$ cat config.mk
export PLATFORM = ihp-sg13g2
export DESIGN_NAME = alu_arbiter
export DESIGN_NICKNAME = d
export VERILOG_FILES = /design/src/rtl/alu_types.sv /design/src/rtl/alu.sv /design/src/rtl/alu_arbiter.sv
export SDC_FILE = /design/constraint.sdc
export NUM_CORES = 1
export LEC_CHECK = 0
export BUFFER_PORTS_ARGS = -buffer_cell sg13g2_buf_1
export CAP_MARGIN = 20
export CORE_MARGIN = 35
export CORE_UTILIZATION = 30
export DETAILED_ROUTE_END_ITERATION = 10
export GPL_TIMING_DRIVEN = 0
export SYNTH_ARGS = -nofsm -noshare
export SYNTH_HDL_FRONTEND = slang
export SYNTH_SLANG_ARGS = --single-unit
$ cat constraint.sdc
create_clock -name clk -period 4.92 [get_ports clk]
set_input_delay 0.492 -clock clk [delete_from_list [all_inputs] [get_ports clk]]
set_output_delay 0.492 -clock clk [all_outputs]
set_load 0.1 [all_outputs]
$ cat src/rtl/alu_types.sv
// Shared types for the ALU and the two-requester ALU arbiter.
// alu_control_t encodes the ALU operation; bit 2 selects subtract/compare.
package alu_types;

    typedef enum logic [3:0] {
        ALU_AND = 4'b0000,
        ALU_OR  = 4'b0001,
        ALU_ADD = 4'b0010,
        ALU_XOR = 4'b0011,
        ALU_SUB = 4'b0110,
        ALU_SLT = 4'b0111,
        ALU_SLL = 4'b1000,
        ALU_SRL = 4'b1001,
        ALU_SRA = 4'b1010,
        ALU_NOR = 4'b1100
    } alu_control_t;

    typedef enum logic [1:0] {
        IDLE,
        EXEC,
        RESP
    } alu_arb_state_t;

endpackage

$ cat src/rtl/alu.sv
// Combinational N-bit ALU: control[2] inverts b and injects carry for SUB/SLT,
// shifts use b[4:0], unused encodings give result 0 (and therefore zero=1).
module alu
    import alu_types::*;
#(
    parameter int unsigned N = 32
) (
    input  logic [N-1:0] a_i,
    input  logic [N-1:0] b_i,
    input  alu_control_t control_i,
    output logic [N-1:0] result_o,
    output logic         overflow_o,
    output logic         zero_o,
    output logic         equal_o
);

    logic [N-1:0] b_eff;
    logic [N-1:0] sum;
    logic         ovf_raw;
    logic         is_arith;

    always_comb begin
        b_eff    = control_i[2] ? ~b_i : b_i;
        sum      = a_i + b_eff + {{(N-1){1'b0}}, control_i[2]};
        ovf_raw  = (a_i[N-1] == b_eff[N-1]) && (sum[N-1] != a_i[N-1]);
        is_arith = 1'b0;
        result_o = '0;
        case (control_i)
            ALU_AND: result_o = a_i & b_i;
            ALU_OR:  result_o = a_i | b_i;
            ALU_XOR: result_o = a_i ^ b_i;
            ALU_NOR: result_o = ~(a_i | b_i);
            ALU_ADD, ALU_SUB: begin
                result_o = sum;
                is_arith = 1'b1;
            end
            // signed less-than: sign of a-b corrected by its overflow
            ALU_SLT: result_o = {{(N-1){1'b0}}, sum[N-1] ^ ovf_raw};
            ALU_SLL: result_o = a_i << b_i[4:0];
            ALU_SRL: result_o = a_i >> b_i[4:0];
            ALU_SRA: result_o = $unsigned($signed(a_i) >>> b_i[4:0]);
            default: result_o = '0;
        endcase
        overflow_o = is_arith & ovf_raw;
        zero_o     = (result_o == '0);
        equal_o    = (a_i == b_i);
    end

endmodule

$ cat src/rtl/alu_arbiter.sv
// Round-robin arbiter sharing one ALU between two requesters (IDLE/EXEC/RESP).
// Define ALU_ARBITER_FLAGS_EN to register and output the ALU flags.
module alu_arbiter
    import alu_types::*;
#(
    parameter int unsigned N = 32
) (
    input  logic         clk,
    input  logic         rst_n,
    input  logic         req0_valid,
    input  logic         req1_valid,
    output logic         req0_ready,
    output logic         req1_ready,
    input  logic [N-1:0] req0_a,
    input  logic [N-1:0] req0_b,
    input  logic [N-1:0] req1_a,
    input  logic [N-1:0] req1_b,
    input  alu_control_t req0_control,
    input  alu_control_t req1_control,
    output logic         rsp_valid,
    input  logic         rsp_ready,
    output logic         rsp_id,
    output logic [N-1:0] rsp_result,
    output logic         rsp_overflow,
    output logic         rsp_zero,
    output logic         rsp_equal
);

    alu_arb_state_t state_q;
    logic           last_q;
    logic [N-1:0]   a_q;
    logic [N-1:0]   b_q;
    alu_control_t   ctrl_q;
    logic           id_q;
    logic           rsp_valid_q;
    logic           rsp_id_q;
    logic [N-1:0]   result_q;
    logic           grant0;
    logic           grant1;
    logic [N-1:0]   alu_result;
    logic           alu_ovf;
    logic           alu_zero;
    logic           alu_eq;

    // last_q==1 means requester 1 was granted last, so requester 0 wins a tie
    always_comb begin
        grant0     = req0_valid && (!req1_valid || last_q);
        grant1     = req1_valid && !grant0;
        req0_ready = rst_n && (state_q == IDLE) && grant0;
        req1_ready = rst_n && (state_q == IDLE) && grant1;
    end

    alu #(.N(N)) u_alu (
        .a_i       (a_q),
        .b_i       (b_q),
        .control_i (ctrl_q),
        .result_o  (alu_result),
        .overflow_o(alu_ovf),
        .zero_o    (alu_zero),
        .equal_o   (alu_eq)
    );

    always_ff @(posedge clk or negedge rst_n) begin
        if (!rst_n) begin
            state_q     <= IDLE;
            last_q      <= 1'b1;
            a_q         <= '0;
            b_q         <= '0;
            ctrl_q      <= ALU_AND;
            id_q        <= 1'b0;
            rsp_valid_q <= 1'b0;
            rsp_id_q    <= 1'b0;
            result_q    <= '0;
        end else begin
            case (state_q)
                IDLE: begin
                    if (grant0 || grant1) begin
                        a_q     <= grant1 ? req1_a : req0_a;
                        b_q     <= grant1 ? req1_b : req0_b;
                        ctrl_q  <= grant1 ? req1_control : req0_control;
                        id_q    <= grant1;
                        last_q  <= grant1;
                        state_q <= EXEC;
                    end
                end
                EXEC: begin
                    result_q    <= alu_result;
                    rsp_id_q    <= id_q;
                    rsp_valid_q <= 1'b1;
                    state_q     <= RESP;
                end
                RESP: begin
                    if (rsp_ready) begin
                        rsp_valid_q <= 1'b0;
                        state_q     <= IDLE;
                    end
                end
                default: state_q <= IDLE;
            endcase
        end
    end

    assign rsp_valid  = rsp_valid_q;
    assign rsp_id     = rsp_id_q;
    assign rsp_result = result_q;

`ifdef ALU_ARBITER_FLAGS_EN
    logic ovf_q;
    logic zero_q;
    logic eq_q;

    always_ff @(posedge clk or negedge rst_n) begin
        if (!rst_n) begin
            ovf_q  <= 1'b0;
            zero_q <= 1'b0;
            eq_q   <= 1'b0;
        end else if (state_q == EXEC) begin
            ovf_q  <= alu_ovf;
            zero_q <= alu_zero;
            eq_q   <= alu_eq;
        end
    end

    assign rsp_overflow = ovf_q;
    assign rsp_zero     = zero_q;
    assign rsp_equal    = eq_q;
`else
    logic flags_unused;
    assign flags_unused = alu_ovf ^ alu_zero ^ alu_eq;
    assign rsp_overflow = 1'b0;
    assign rsp_zero     = 1'b0;
    assign rsp_equal    = 1'b0;
`endif

endmodule

* Word-level counts from Yosys, hierarchy flattened
Cells that the tools add are included.
** Storage, ports and cells
- Input bits :: 141
- Register bits after elaboration :: 106
- ROM bits :: 0
- Bits in latches :: 0
- Memory bits (writable) :: 0
- Output and inout bits :: 39
- Logic and storage cells :: 62
- Memories kept :: 0
** Cells by class
- Reductions and logical operators :: 17
- Eq/ne operators :: 15
- $lt $le $gt $ge :: 0
- Div/mod/pow operators :: 0
- Shift operators :: 3
- $mul :: 0
- $add $sub $neg :: 2
- Bitwise logic cells :: 6
- Muxes and demuxes :: 10
** Operator list (count)
- $pmux 32 s9 :: 1
- $mux 32 :: 3
- $not 32->32 :: 2
- $add 32x1->32 :: 1
- $add 32x32->32 :: 1
- $and 32x32->32 :: 1
- $or 32x32->32 :: 1
- $shl 32x5->32 :: 1
- $shr 32x5->32 :: 1
- $sshr 32x5->32 :: 1
- $xor 32x32->32 :: 1
- $eq 4x4->1 const B :: 4
- $eq 4x2->1 const B :: 2
- $eq 4x3->1 const B :: 2
- $logic_and 1x1->1 :: 6
- $pmux 2 s3 :: 1
- $reduce_and 2->1 :: 3
- $eq 4x1->1 const B :: 1
- $logic_not 4->1 :: 1
- $mux 2 :: 2
- $mux 4 :: 1
- $eq 2x1->1 const B :: 1
- $eq 2x2->1 const B :: 1
- $logic_not 1->1 :: 2
- 11 further kinds :: 12

* Logic depth before layout (Yosys ltp)
Gate-level depths: netlist (run 1).
- Word-level depth :: 8
- Depth in mapped cells :: 20
- Mapped depth without buffers :: 15

* Modules after synthesis
From an unflattened synthesis (run 1), not the netlist that was laid out.
** Unflattened totals
- Cell total of the unflattened synthesis :: 2131
- Area total of the unflattened synthesis :: 26902.6 sq um
** Modules (own cells, without submodules)
- alu :: instances 1, seq. area each 0.0 sq um, cells each 1627, area each 17006.9 sq um
- alu_arbiter :: instances 1, seq. area each 5192.8 sq um, cells each 504, area each 9895.7 sq um

* Worst setup path after synthesis (run 1)
OpenSTA, ideal clock, no wires.
- Path kind :: flip-flop to flip-flop
- Start point :: reg b_q[9]
- End point :: reg result_q[31] (netlist: rsp_result[31])
- Cell stages (with the launch flop) :: 19
- Library setup time :: 128 ps
- Clock period less this slack :: 2278 ps
- Path buffers :: 3
- Slack :: 2642 ps
- Required time :: 4792 ps
- Arrival time :: 2151 ps
- Path through :: dfrbpq_1 > buf_16 > xnor2_1 > or3_2 > a221oi_1 > o21ai_1 > nand4_1 > o21ai_1 > a21oi_2 > o21ai_1 > buf_4 > a21oi_2 > a221oi_1 > nor3_2 > a221oi_1 > buf_2 > and3_1 > o21ai_1 > a22oi_1
** On the way
- Cells in the longest elaborated chain, start to end :: 5
** RTL lines
- start: declaration :: line alu_arbiter.sv:32 : logic [N-1:0] b_q;
- start signal: assignment :: line alu_arbiter.sv:79 : b_q <= grant1 ? req1_b : req0_b;
- $not 32->32 :: line alu.sv:23 : b_eff = control_i[2] ? ~b_i : b_i;
- $mux 32 (*) :: line alu.sv:23
- $add 32x32->32 (*) :: line alu.sv:24 : sum = a_i + b_eff + {{(N-1){1'b0}}, control_i[2]};
- $add 32x1->32 (*) :: line alu.sv:24
- $pmux 32 s9 (*) :: line alu.sv:28 : case (control_i)
- end signal: assignment :: line alu_arbiter.sv:87 : result_q <= alu_result;
- end: declaration :: line alu_arbiter.sv:37 : logic [N-1:0] result_q;
Mark *: on every way between the ends. The rest lies on a longest branch, timed or not.
A chain may end at the register's enable or synchronous reset.

* Worst setup path in the final report (run 1)
- Start point :: reg ctrl_q[2]
- End point :: reg result_q[17] (netlist: rsp_result[17])
** On the way
- Cells in the longest elaborated chain, start to end :: 4
- Elaborated cells between the ends (all ways) :: 15
- Those cells by class :: 2 x add/sub; 9 x eq/ne; 2 x mux; 2 x reduce/logical
** RTL lines
- start: declaration :: line alu_arbiter.sv:33 : alu_control_t ctrl_q;
- start signal: assignment :: line alu_arbiter.sv:80 : ctrl_q <= grant1 ? req1_control : req0_control;
- $mux 32 :: line alu.sv:23
- $add 32x32->32 :: line alu.sv:24
- $add 32x1->32 :: line alu.sv:24
- $pmux 32 s9 (*) :: line alu.sv:28
Marked as above.

==> results of run 1 <==
## sequential cells by signal (all words and copies together), names as in the netlist
signal,cells
a_q,32
b_q,32
ctrl_q,4
id_q,1
last_q,1
rsp_id,1
rsp_result,32
rsp_valid,1
state_q,2
## worst max-delay path, stage by stage (launching register included)
cell	delay, ns
dfrbpq_1	0.17
buf_2	0.10
buf_8	0.08
buf_1	0.20
buf_2	0.17
buf_1	0.21
buf_4	0.17
buf_1	0.20
buf_4	0.17
buf_1	0.20
buf_2	0.16
buf_1	0.24
buf_4	0.18
buf_1	0.21
buf_2	0.16
buf_1	0.21
buf_2	0.15
buf_1	0.28
buf_1	0.20
buf_2	0.21
and2_1	0.14
a22oi_1	0.08
xnor2_1	0.15
a221oi_1	0.39
a21oi_1	0.09
## final timing paths
kind                                       end  cells after the start
max in group asynchronous           state_q[1]                      5
worst min-delay path            rsp_result[22]                      2
worst max-delay path            rsp_result[17]                     24
worst min register to register  rsp_result[22]                      2
min in group asynchronous       rsp_result[16]                      2
worst max register to register  rsp_result[17]                     24
## cells in the mapped netlist, types with 2 or more instances
master / count / area, sq um
nor2b_1: 16 / 145
nor2_1: 238 / 1730
inv_1: 105 / 572
mux4_1: 2 / 76.2
a221oi_1: 43 / 624
a22oi_1: 149 / 1620
nand2b_1: 33 / 299
o21ai_1: 247 / 2240
xor2_1: 16 / 232
nor3_1: 56 / 508
mux2_1: 103 / 1870
and4_1: 2 / 29.0
buf_1: 182 / 1320
a21oi_2: 6 / 87.1
nand2_1: 145 / 1050
a21o_1: 30 / 381
or4_1: 3 / 43.5
or3_1: 11 / 140
buf_8: 2 / 47.2
or2_1: 15 / 136
buf_4: 15 / 218
xnor2_1: 70 / 1020
and2_1: 35 / 318
a21oi_1: 157 / 1420
nand4_1: 19 / 207
dfrbpq_1: 106 / 5190
nor4_1: 11 / 120
nand3_1: 72 / 653
nand3b_1: 8 / 102
buf_2: 35 / 318
and3_1: 5 / 63.5
## metal layers
| metal | GRT usage [%] | wire, um | vias up |
|---|---|---|---|
| Metal1 | - | - | 7614 |
| Metal5 | 0.149 | 1190 | - |
| Metal3 | 15.5 | 40900 | 1482 |
| Metal4 | 2.68 | 15300 | 150 |
| Metal2 | 22.1 | 37200 | 7784 |
## cell families (layout without fill, tap and decap cells)
group	Yosys count	after routing
AOI/OAI and AO/OA	632	632
other	1	3
muxes	105	105
DFF	106	106
xor gates and xnor gates	86	86
buffers and inverters	341	714
and+or+nand+nor	671	671
## area by class of cell
type | count | area [sq um]
Multi-Input combinational cell | 1494 | 15100
Clock inverter | 6 | 32.7
Clock buffer | 17 | 749
Inverter | 106 | 579
Sequential cell | 106 | 5190
Buffer | 235 | 1950
Timing Repair Buffer | 350 | 2540
Fill cell | 5102 | 48900
Tie cell | 3 | 21.8
## stage by stage
step                instances  area, sq um  utilization (%)  setup slack (ns)
detailed placement       2293        25400             33.8             0.278
finish                   2317        26200             34.9             0.235
global route             2317        26200             34.9            0.0585
CTS                      2316        26200             34.9             0.254
global placement         2120        24200             32.2             0.869
floorplan                1944        22900                -              2.64
==> results.sh, run 1 <==
export IMPL_synth_cell_area_sq_um=22900
export IMPL_rows=72
export IMPL_slew_limit_headroom_pct=77.1
export IMPL_fmax_ghz=0.213
export IMPL_firstDrtPassIters=5
export IMPL_period_needed_ns=4.68
export IMPL_arrival_ns=4.86
export IMPL_critical_path_class="reg -> reg"
export IMPL_grt_pass1_vias=16069
export IMPL_portBuffers=176
export IMPL_drc_errors=0
export IMPL_setup_tns_ns=0
export IMPL_avgSynthCellArea_sq_um=11.8
export IMPL_chipHeight_um=346
export IMPL_wl_mm=94.6
export IMPL_grt_ovfl_total=0
export IMPL_start_util_pct=30.5
export IMPL_endpoint_kind="flip-flop"
export IMPL_track_usage_pct=9.89
export IMPL_drtIter0Drc=2159
export IMPL_r2r_start="ctrl_q[2]"
export IMPL_clkTransAtPathRegs_ns=0.03
export IMPL_worst_pin_slew_ns=0.574
export IMPL_cts_resized_gates=0
export IMPL_gp_congestion=0.682
export IMPL_worstPathRequired_ns=5.10
export IMPL_numCtsBuffers=17
export IMPL_violations="max-fanout violations"
export IMPL_synth_compound_area_share_pct=27.9
export IMPL_yosys_warnings=1
export IMPL_grt_antenna_before_repair=0
export IMPL_cts_sinks=106
export IMPL_htreeDepth=4
export IMPL_dp_final_hpwl_mm=81.1
export IMPL_clk_latency_ns=0.32
export IMPL_dieArea_sq_um=120000
export IMPL_grt_pass1_wl_mm=133
export IMPL_vias=17030
export IMPL_setup_violations=0
export IMPL_avgViaCountPerCell=7.35
export IMPL_cts_hold_buffers=0
export IMPL_die_x_um=346
export IMPL_status="finished with violations"
export IMPL_ios=180
export IMPL_rrSetupSlack_ns=0.24
export IMPL_syn_inst=1942
export IMPL_crit_path_start="ctrl_q[2]"
export IMPL_grt_max_degree=17
export IMPL_tap_cells=0
export IMPL_drv_cap=0
export IMPL_hold_viol_final=0
export IMPL_hold_path_class="reg -> reg"
export IMPL_final_cell_mix="531 x buf_1, 247 x o21ai_1, 238 x nor2_1"
export IMPL_ctsRootBufferMaster="buf_8"
export IMPL_core_sq_um=75100
export IMPL_cts_setup_buffers=0
export IMPL_start_kind="flip-flop"
export IMPL_area_growth_pct=14.6
export IMPL_postRouteAntennaNets=0
export IMPL_synthMuxAreaShare_pct=8.51
export IMPL_clockBufferDepth=2
export IMPL_hold_ws_ns=0.290
export IMPL_finClkSkew_ns=0.0116
export IMPL_final_common_cell="buf_1"
export IMPL_synth_cell_type_count=36
export IMPL_holdCritStartpoint="rsp_result[22]"
export IMPL_rsz0062_at_grt="false"
export IMPL_synth_ff_type="dfrbpq_1"
export IMPL_synth_simple_area_share_pct=24.4
export IMPL_drv_slew=0
export IMPL_cp_max_fo=8
export IMPL_drv_fanout=1
export IMPL_synth_xor_area_share_pct=5.46
export IMPL_finish_net_count=2454
export IMPL_ys_seq_area_share_pct=22.7
export IMPL_wl_per_cell_um=40.8
export IMPL_period_share_pct=95.2
export IMPL_num_antenna_cells=0
export IMPL_synth_seq_cells=106
export IMPL_drive_above_1_share_pct=3.45
export IMPL_synth_comb_area_leader="compound AO/OA/AOI/OAI gates"
export IMPL_cts_tree="built"
Power of run 1 is not shown: default switching activity piles up to over one toggle a cycle in this logic, so the estimate is an artifact.
==> inputs of run 2 (changes only) <==
--- a/config.mk
+++ b/config.mk
@@ -11,6 +11,7 @@
 export CORE_UTILIZATION = 30
 export DETAILED_ROUTE_END_ITERATION = 10
 export GPL_TIMING_DRIVEN = 0
+export REMOVE_ABC_BUFFERS = 1
 export SYNTH_ARGS = -nofsm -noshare
 export SYNTH_HDL_FRONTEND = slang
 export SYNTH_SLANG_ARGS = --single-unit
==> run 2 against run 1 <==
The flow still finishes with violations (max-fanout violations); first-iteration DRC count decreased by 30%; cell count decreased by 6.3%; die area unchanged; global-route usage decreased by 1.5 points; design area decreased by 5.0%; largest cell class unchanged.
==> results.sh, run 2 (synthesized netlist as in run 1, its figures left out) <==
export IMPL_dp_final_hpwl_mm=67.9
export IMPL_gp_congestion=0.569
export IMPL_final_common_cell="buf_1"
export IMPL_clockBufferDepth=2
export IMPL_numCtsBuffers=17
export IMPL_area_growth_pct=8.89
export IMPL_wl_mm=80.5
export IMPL_layout_setup_ws_ns=0.668
export IMPL_cp_max_fo=8
export IMPL_violations="max-fanout violations"
export IMPL_whs_endpoint="rsp_result[9]"
export IMPL_ctsRootBufferMaster="buf_8"
export IMPL_cts_resized_gates=0
export IMPL_status="finished with violations"
export IMPL_grt_pass1_wl_mm=116
export IMPL_ios=180
export IMPL_design_area_sq_um=24900
export IMPL_finish_net_count=2308
export IMPL_tap_cells=0
export IMPL_drv_slew=0
export IMPL_grt_ovfl_total=0
export IMPL_setup_violations=0
export IMPL_slew_limit_headroom_pct=75.8
export IMPL_cts_tree="built"
export IMPL_grt_antenna_before_repair=0
export IMPL_dpl_instance_area_sq_um=24100
export IMPL_cts_hold_buffers=0
export IMPL_wl_per_cell_um=37.1
export IMPL_multiInputGateArea_sq_um=15100
export IMPL_hold_viol_final=0
export IMPL_grt_max_degree=17
export IMPL_cts_setup_buffers=0
export IMPL_chipHeight_um=346
export IMPL_core_sq_um=75100
export IMPL_nFillCells=5202
export IMPL_worstReg2RegEnd="rsp_result[31]"
export IMPL_worst_pin_slew_ns=0.606
export IMPL_rsz0062_at_grt="false"
export IMPL_hold_ws_ns=0.284
export IMPL_hold_path_class="reg -> reg"
export IMPL_rrSetupSlack_ns=0.67
export IMPL_portBuffers=176
export IMPL_grt_pass1_vias=14893
export IMPL_clk_latency_ns=0.31
export IMPL_r2r_start="ctrl_q[2]"
export IMPL_htreeDepth=4
export IMPL_drv_cap=0
export IMPL_post_place_ws_ns=0.768
export IMPL_worstPathRequired_ns=5.10
export IMPL_final_seq_area_sq_um=5190
export IMPL_vias=15454
export IMPL_final_cell_mix="439 x buf_1, 247 x o21ai_1, 238 x nor2_1"
export IMPL_period_share_pct=86.4
export IMPL_finClkSkew_ns=0.00794
export IMPL_clkTransAtPathRegs_ns=0.03
export IMPL_period_needed_ns=4.25
export IMPL_track_usage_pct=8.43
export IMPL_num_antenna_cells=0
export IMPL_postRouteAntennaNets=0
export IMPL_cts_sinks=106
export IMPL_dieArea_sq_um=120000
export IMPL_drc_errors=0
export IMPL_rows=72
export IMPL_drtIter0Drc=1522
export IMPL_avgViaCountPerCell=7.12
export IMPL_critical_path_class="reg -> reg"
export IMPL_start_kind="flip-flop"
export IMPL_firstDrtPassIters=5
export IMPL_holdCritStartpoint="rsp_result[9]"
export IMPL_die_x_um=346
export IMPL_hold_depth=2
export IMPL_start_util_pct=30.5
export IMPL_endpoint_kind="flip-flop"
export IMPL_drive_above_1_share_pct=1.20
export IMPL_fmax_ghz=0.235
export IMPL_arrival_ns=4.43
export IMPL_drv_fanout=1
export IMPL_rr_worst_depth=21
## run 2: changes by cell type in the layout (fill, tap and decap cells not counted), sizes merged
cell  before  now
buf      602  456
## run 2: cell type report
class / count / share of cell area (%)
clock buffers: 17 / 3.01
inverters: 106 / 2.32
flip-flops and latches: 106 / 20.8
multi-input cells: 1494 / 60.8
clock inverters: 6 / 0.131
tie cells: 3 / 0.0874
repair buffers: 439 / 12.8
## run 2: worst max-delay path by stage
stage / depth (start not counted) / end / start / slack, ns
detailed placement: 21 / rsp_result[31] / ctrl_q[2] / 0.77
floorplan: 15 / rsp_result[31] / ctrl_q[2] / 1.01
CTS: 21 / rsp_result[31] / ctrl_q[2] / 0.75
finish: 21 / rsp_result[31] / ctrl_q[2] / 0.67
global route: 21 / rsp_result[31] / ctrl_q[2] / 0.43
global placement: 15 / rsp_result[31] / ctrl_q[2] / -0.52
## run 2: routing by layer
metal   vias up  routed length [um]  track usage (%)
Metal1     7296                   -                -
Metal2     7077               35600             19.5
Metal3     1031               36300             13.7
Metal4       50                8120             1.06
Metal5        -                 455           0.0955
## run 2: metrics by stage
| stage | cells | utilization (%) | TNS [ns] |
|---|---|---|---|
| floorplan | 1709 | - | 0 |
| global placement | 1885 | 29.6 | -4.10 |
| detailed placement | 2148 | 32.1 | 0 |
| CTS | 2171 | 33.2 | 0 |
| global route | 2171 | 33.2 | 0 |
| finish | 2171 | 33.2 | 0 |
## run 2: worst max-delay path: stages (launching register included)
cell	delay (ns)
dfrbpq_1	0.19
buf_1	0.16
buf_1	0.17
buf_1	0.17
inv_2	0.04
buf_1	0.23
buf_1	0.31
buf_1	0.24
buf_1	0.25
a221oi_1	0.19
o21ai_1	0.16
nand4_1	0.14
o21ai_1	0.26
a21oi_2	0.19
o21ai_1	0.33
a21oi_2	0.16
a221oi_1	0.15
nor3_2	0.10
a221oi_1	0.33
and3_1	0.20
o21ai_1	0.07
a22oi_1	0.08
Power of run 2 is left out for the same reason.
==> inputs of run 3 (changes only) <==
--- a/config.mk
+++ b/config.mk
@@ -8,10 +8,10 @@
 export BUFFER_PORTS_ARGS = -buffer_cell sg13g2_buf_1
 export CAP_MARGIN = 20
 export CORE_MARGIN = 35
-export CORE_UTILIZATION = 30
+export CORE_UTILIZATION = 60
 export DETAILED_ROUTE_END_ITERATION = 10
 export GPL_TIMING_DRIVEN = 0
-export REMOVE_ABC_BUFFERS = 1
+export PLACE_DENSITY = 0.82
 export SYNTH_ARGS = -nofsm -noshare
 export SYNTH_HDL_FRONTEND = slang
 export SYNTH_SLANG_ARGS = --single-unit
==> run 3 against run 2 <==
The flow still finishes with violations (max-fanout violations); design area is 5.2% higher; cell count is 6.6% higher; critical path depth is 2 higher; register-to-register slack worse by 0.29 ns; hold slack worse by 0.0013 ns; maximum frequency is 6.3% lower; clock skew is 0.0025 ns lower; sequential share of layout area is 1.0 points lower; flip-flop and latch count stayed put; non-clock buffer count is 144 higher; via count is 12% higher; wire length is 10% higher; critical path type unchanged; critical endpoint is now rsp_result[17].
==> results.sh, run 3 (synthesized netlist as in run 1, its figures left out) <==
export IMPL_status="finished with violations"
export IMPL_violations="max-fanout violations"
export IMPL_cts_sinks=106
export IMPL_rows=50
export IMPL_cts_hold_buffers=0
export IMPL_worstPathRequired_ns=5.10
export IMPL_avgViaCountPerCell=7.50
export IMPL_track_usage_pct=16.1
export IMPL_period_share_pct=92.2
export IMPL_finish_net_count=2452
export IMPL_slew_limit_headroom_pct=74.2
export IMPL_area_growth_pct=14.5
export IMPL_final_util_pct=71.1
export IMPL_clockBufferDepth=2
export IMPL_drv_slew=0
export IMPL_tap_cells=0
export IMPL_rrSetupSlack_ns=0.38
export IMPL_cts_tree="built"
export IMPL_period_needed_ns=4.54
export IMPL_hold_depth=2
export IMPL_clk_latency_ns=0.31
export IMPL_cts_setup_buffers=0
export IMPL_drv_fanout=1
export IMPL_rr_worst_depth=23
export IMPL_final_common_cell="buf_1"
export IMPL_finClkSkew_ns=0.00544
export IMPL_rsz0062_at_grt="false"
export IMPL_setup_violations=0
export IMPL_worst_pin_slew_ns=0.647
export IMPL_hold_viol_final=0
export IMPL_wl_mm=88.6
export IMPL_drtIter0Drc=2194
export IMPL_grt_pass1_vias=15864
export IMPL_setup_tns_ns=0
export IMPL_gp_congestion=0.760
export IMPL_endpoint_kind="flip-flop"
export IMPL_ctsRootBufferMaster="buf_8"
export IMPL_htreeDepth=4
export IMPL_hold_path_class="reg -> reg"
export IMPL_start_util_pct=62.1
export IMPL_clkTransAtPathRegs_ns=0.03
export IMPL_ios=180
export IMPL_grt_antenna_before_repair=0
export IMPL_grt_max_degree=17
export IMPL_fmax_ghz=0.220
export IMPL_cp_max_fo=8
export IMPL_postRouteAntennaNets=0
export IMPL_portBuffers=176
export IMPL_dieArea_sq_um=70400
export IMPL_grt_ovfl_total=0
export IMPL_arrival_ns=4.72
export IMPL_drive_above_1_share_pct=3.41
export IMPL_final_cell_mix="530 x buf_1, 247 x o21ai_1, 238 x nor2_1"
export IMPL_drc_errors=0
export IMPL_cts_resized_gates=0
export IMPL_vias=17366
export IMPL_firstDrtPassIters=5
export IMPL_critical_path_class="reg -> reg"
export IMPL_chipHeight_um=265
export IMPL_r2r_start="ctrl_q[2]"
export IMPL_dp_final_hpwl_mm=74.0
export IMPL_die_x_um=265
export IMPL_grt_pass1_wl_mm=125
export IMPL_drv_cap=0
export IMPL_start_kind="flip-flop"
export IMPL_holdCritStartpoint="rsp_result[25]"
export IMPL_num_antenna_cells=0
export IMPL_numCtsBuffers=17
export IMPL_wl_per_cell_um=38.3
export IMPL_whs_endpoint="rsp_result[25]"
export IMPL_worstReg2RegEnd="rsp_result[17]"
export IMPL_core_sq_um=36800
-- run 3: cell count changes in the layout (fill, tap and decap cells not counted), sizes merged --
cell / before / now
buf: 456 / 600
-- run 3: final cells by class --
| type | count | area, sq um |
|---|---|---|
| plain buffers | 235 | 1950 |
| inverters | 106 | 579 |
| clock buffers | 17 | 749 |
| fillers | 1943 | 10600 |
| clock inverters | 6 | 32.7 |
| flip-flops and latches | 106 | 5190 |
| repair buffers | 348 | 2530 |
| tie cells | 3 | 21.8 |
| multi-input cells | 1494 | 15100 |
-- run 3: worst max-delay path by stage --
stage,start,end,slack [ns],depth (start not counted)
after floorplan,b_q[9],rsp_result[31],2.64,18
after global placement,rst_n,req1_ready,1.09,4
after detailed placement,ctrl_q[2],rsp_result[17],0.63,23
after CTS,ctrl_q[2],rsp_result[17],0.61,23
after global routing,ctrl_q[2],rsp_result[23],0.39,24
final,ctrl_q[2],rsp_result[17],0.38,23
-- run 3: worst max-delay path, stage by stage (launching register included) --
cell and delay [ns]:
dfrbpq_1 0.17, buf_2 0.12, buf_8 0.09, buf_1 0.23, buf_2 0.17, buf_1 0.21, buf_4 0.18, buf_1 0.21
buf_4 0.17, buf_1 0.18, buf_2 0.15, buf_1 0.25, buf_4 0.19, buf_1 0.20, buf_2 0.16, buf_2 0.11
buf_1 0.31, buf_1 0.22, buf_1 0.31, and2_1 0.17, a22oi_1 0.09, xnor2_1 0.18, a221oi_1 0.24, a21oi_1 0.07
-- run 3: metrics by stage --
step / worst slack [ns] / hold WS, ns / instances / area (sq um)
global placement: 1.09 / 0.273 / 2120 / 24200
finish: 0.382 / 0.283 / 2315 / 26200
floorplan: 2.64 / 0.292 / 1944 / 22900
CTS: 0.606 / 0.289 / 2314 / 26200
detailed placement: 0.630 / 0.279 / 2291 / 25400
global route: 0.391 / 0.303 / 2315 / 26200
-- run 3: layer usage --
metal,track usage (%),up-vias,wire (um)
Metal4,5.88,348,15500
Metal3,26.0,1813,38100
Metal5,1.19,-,3770
Metal2,32.2,7616,31200
Metal1,-,7589,-
Power of run 3 is left out for the same reason.
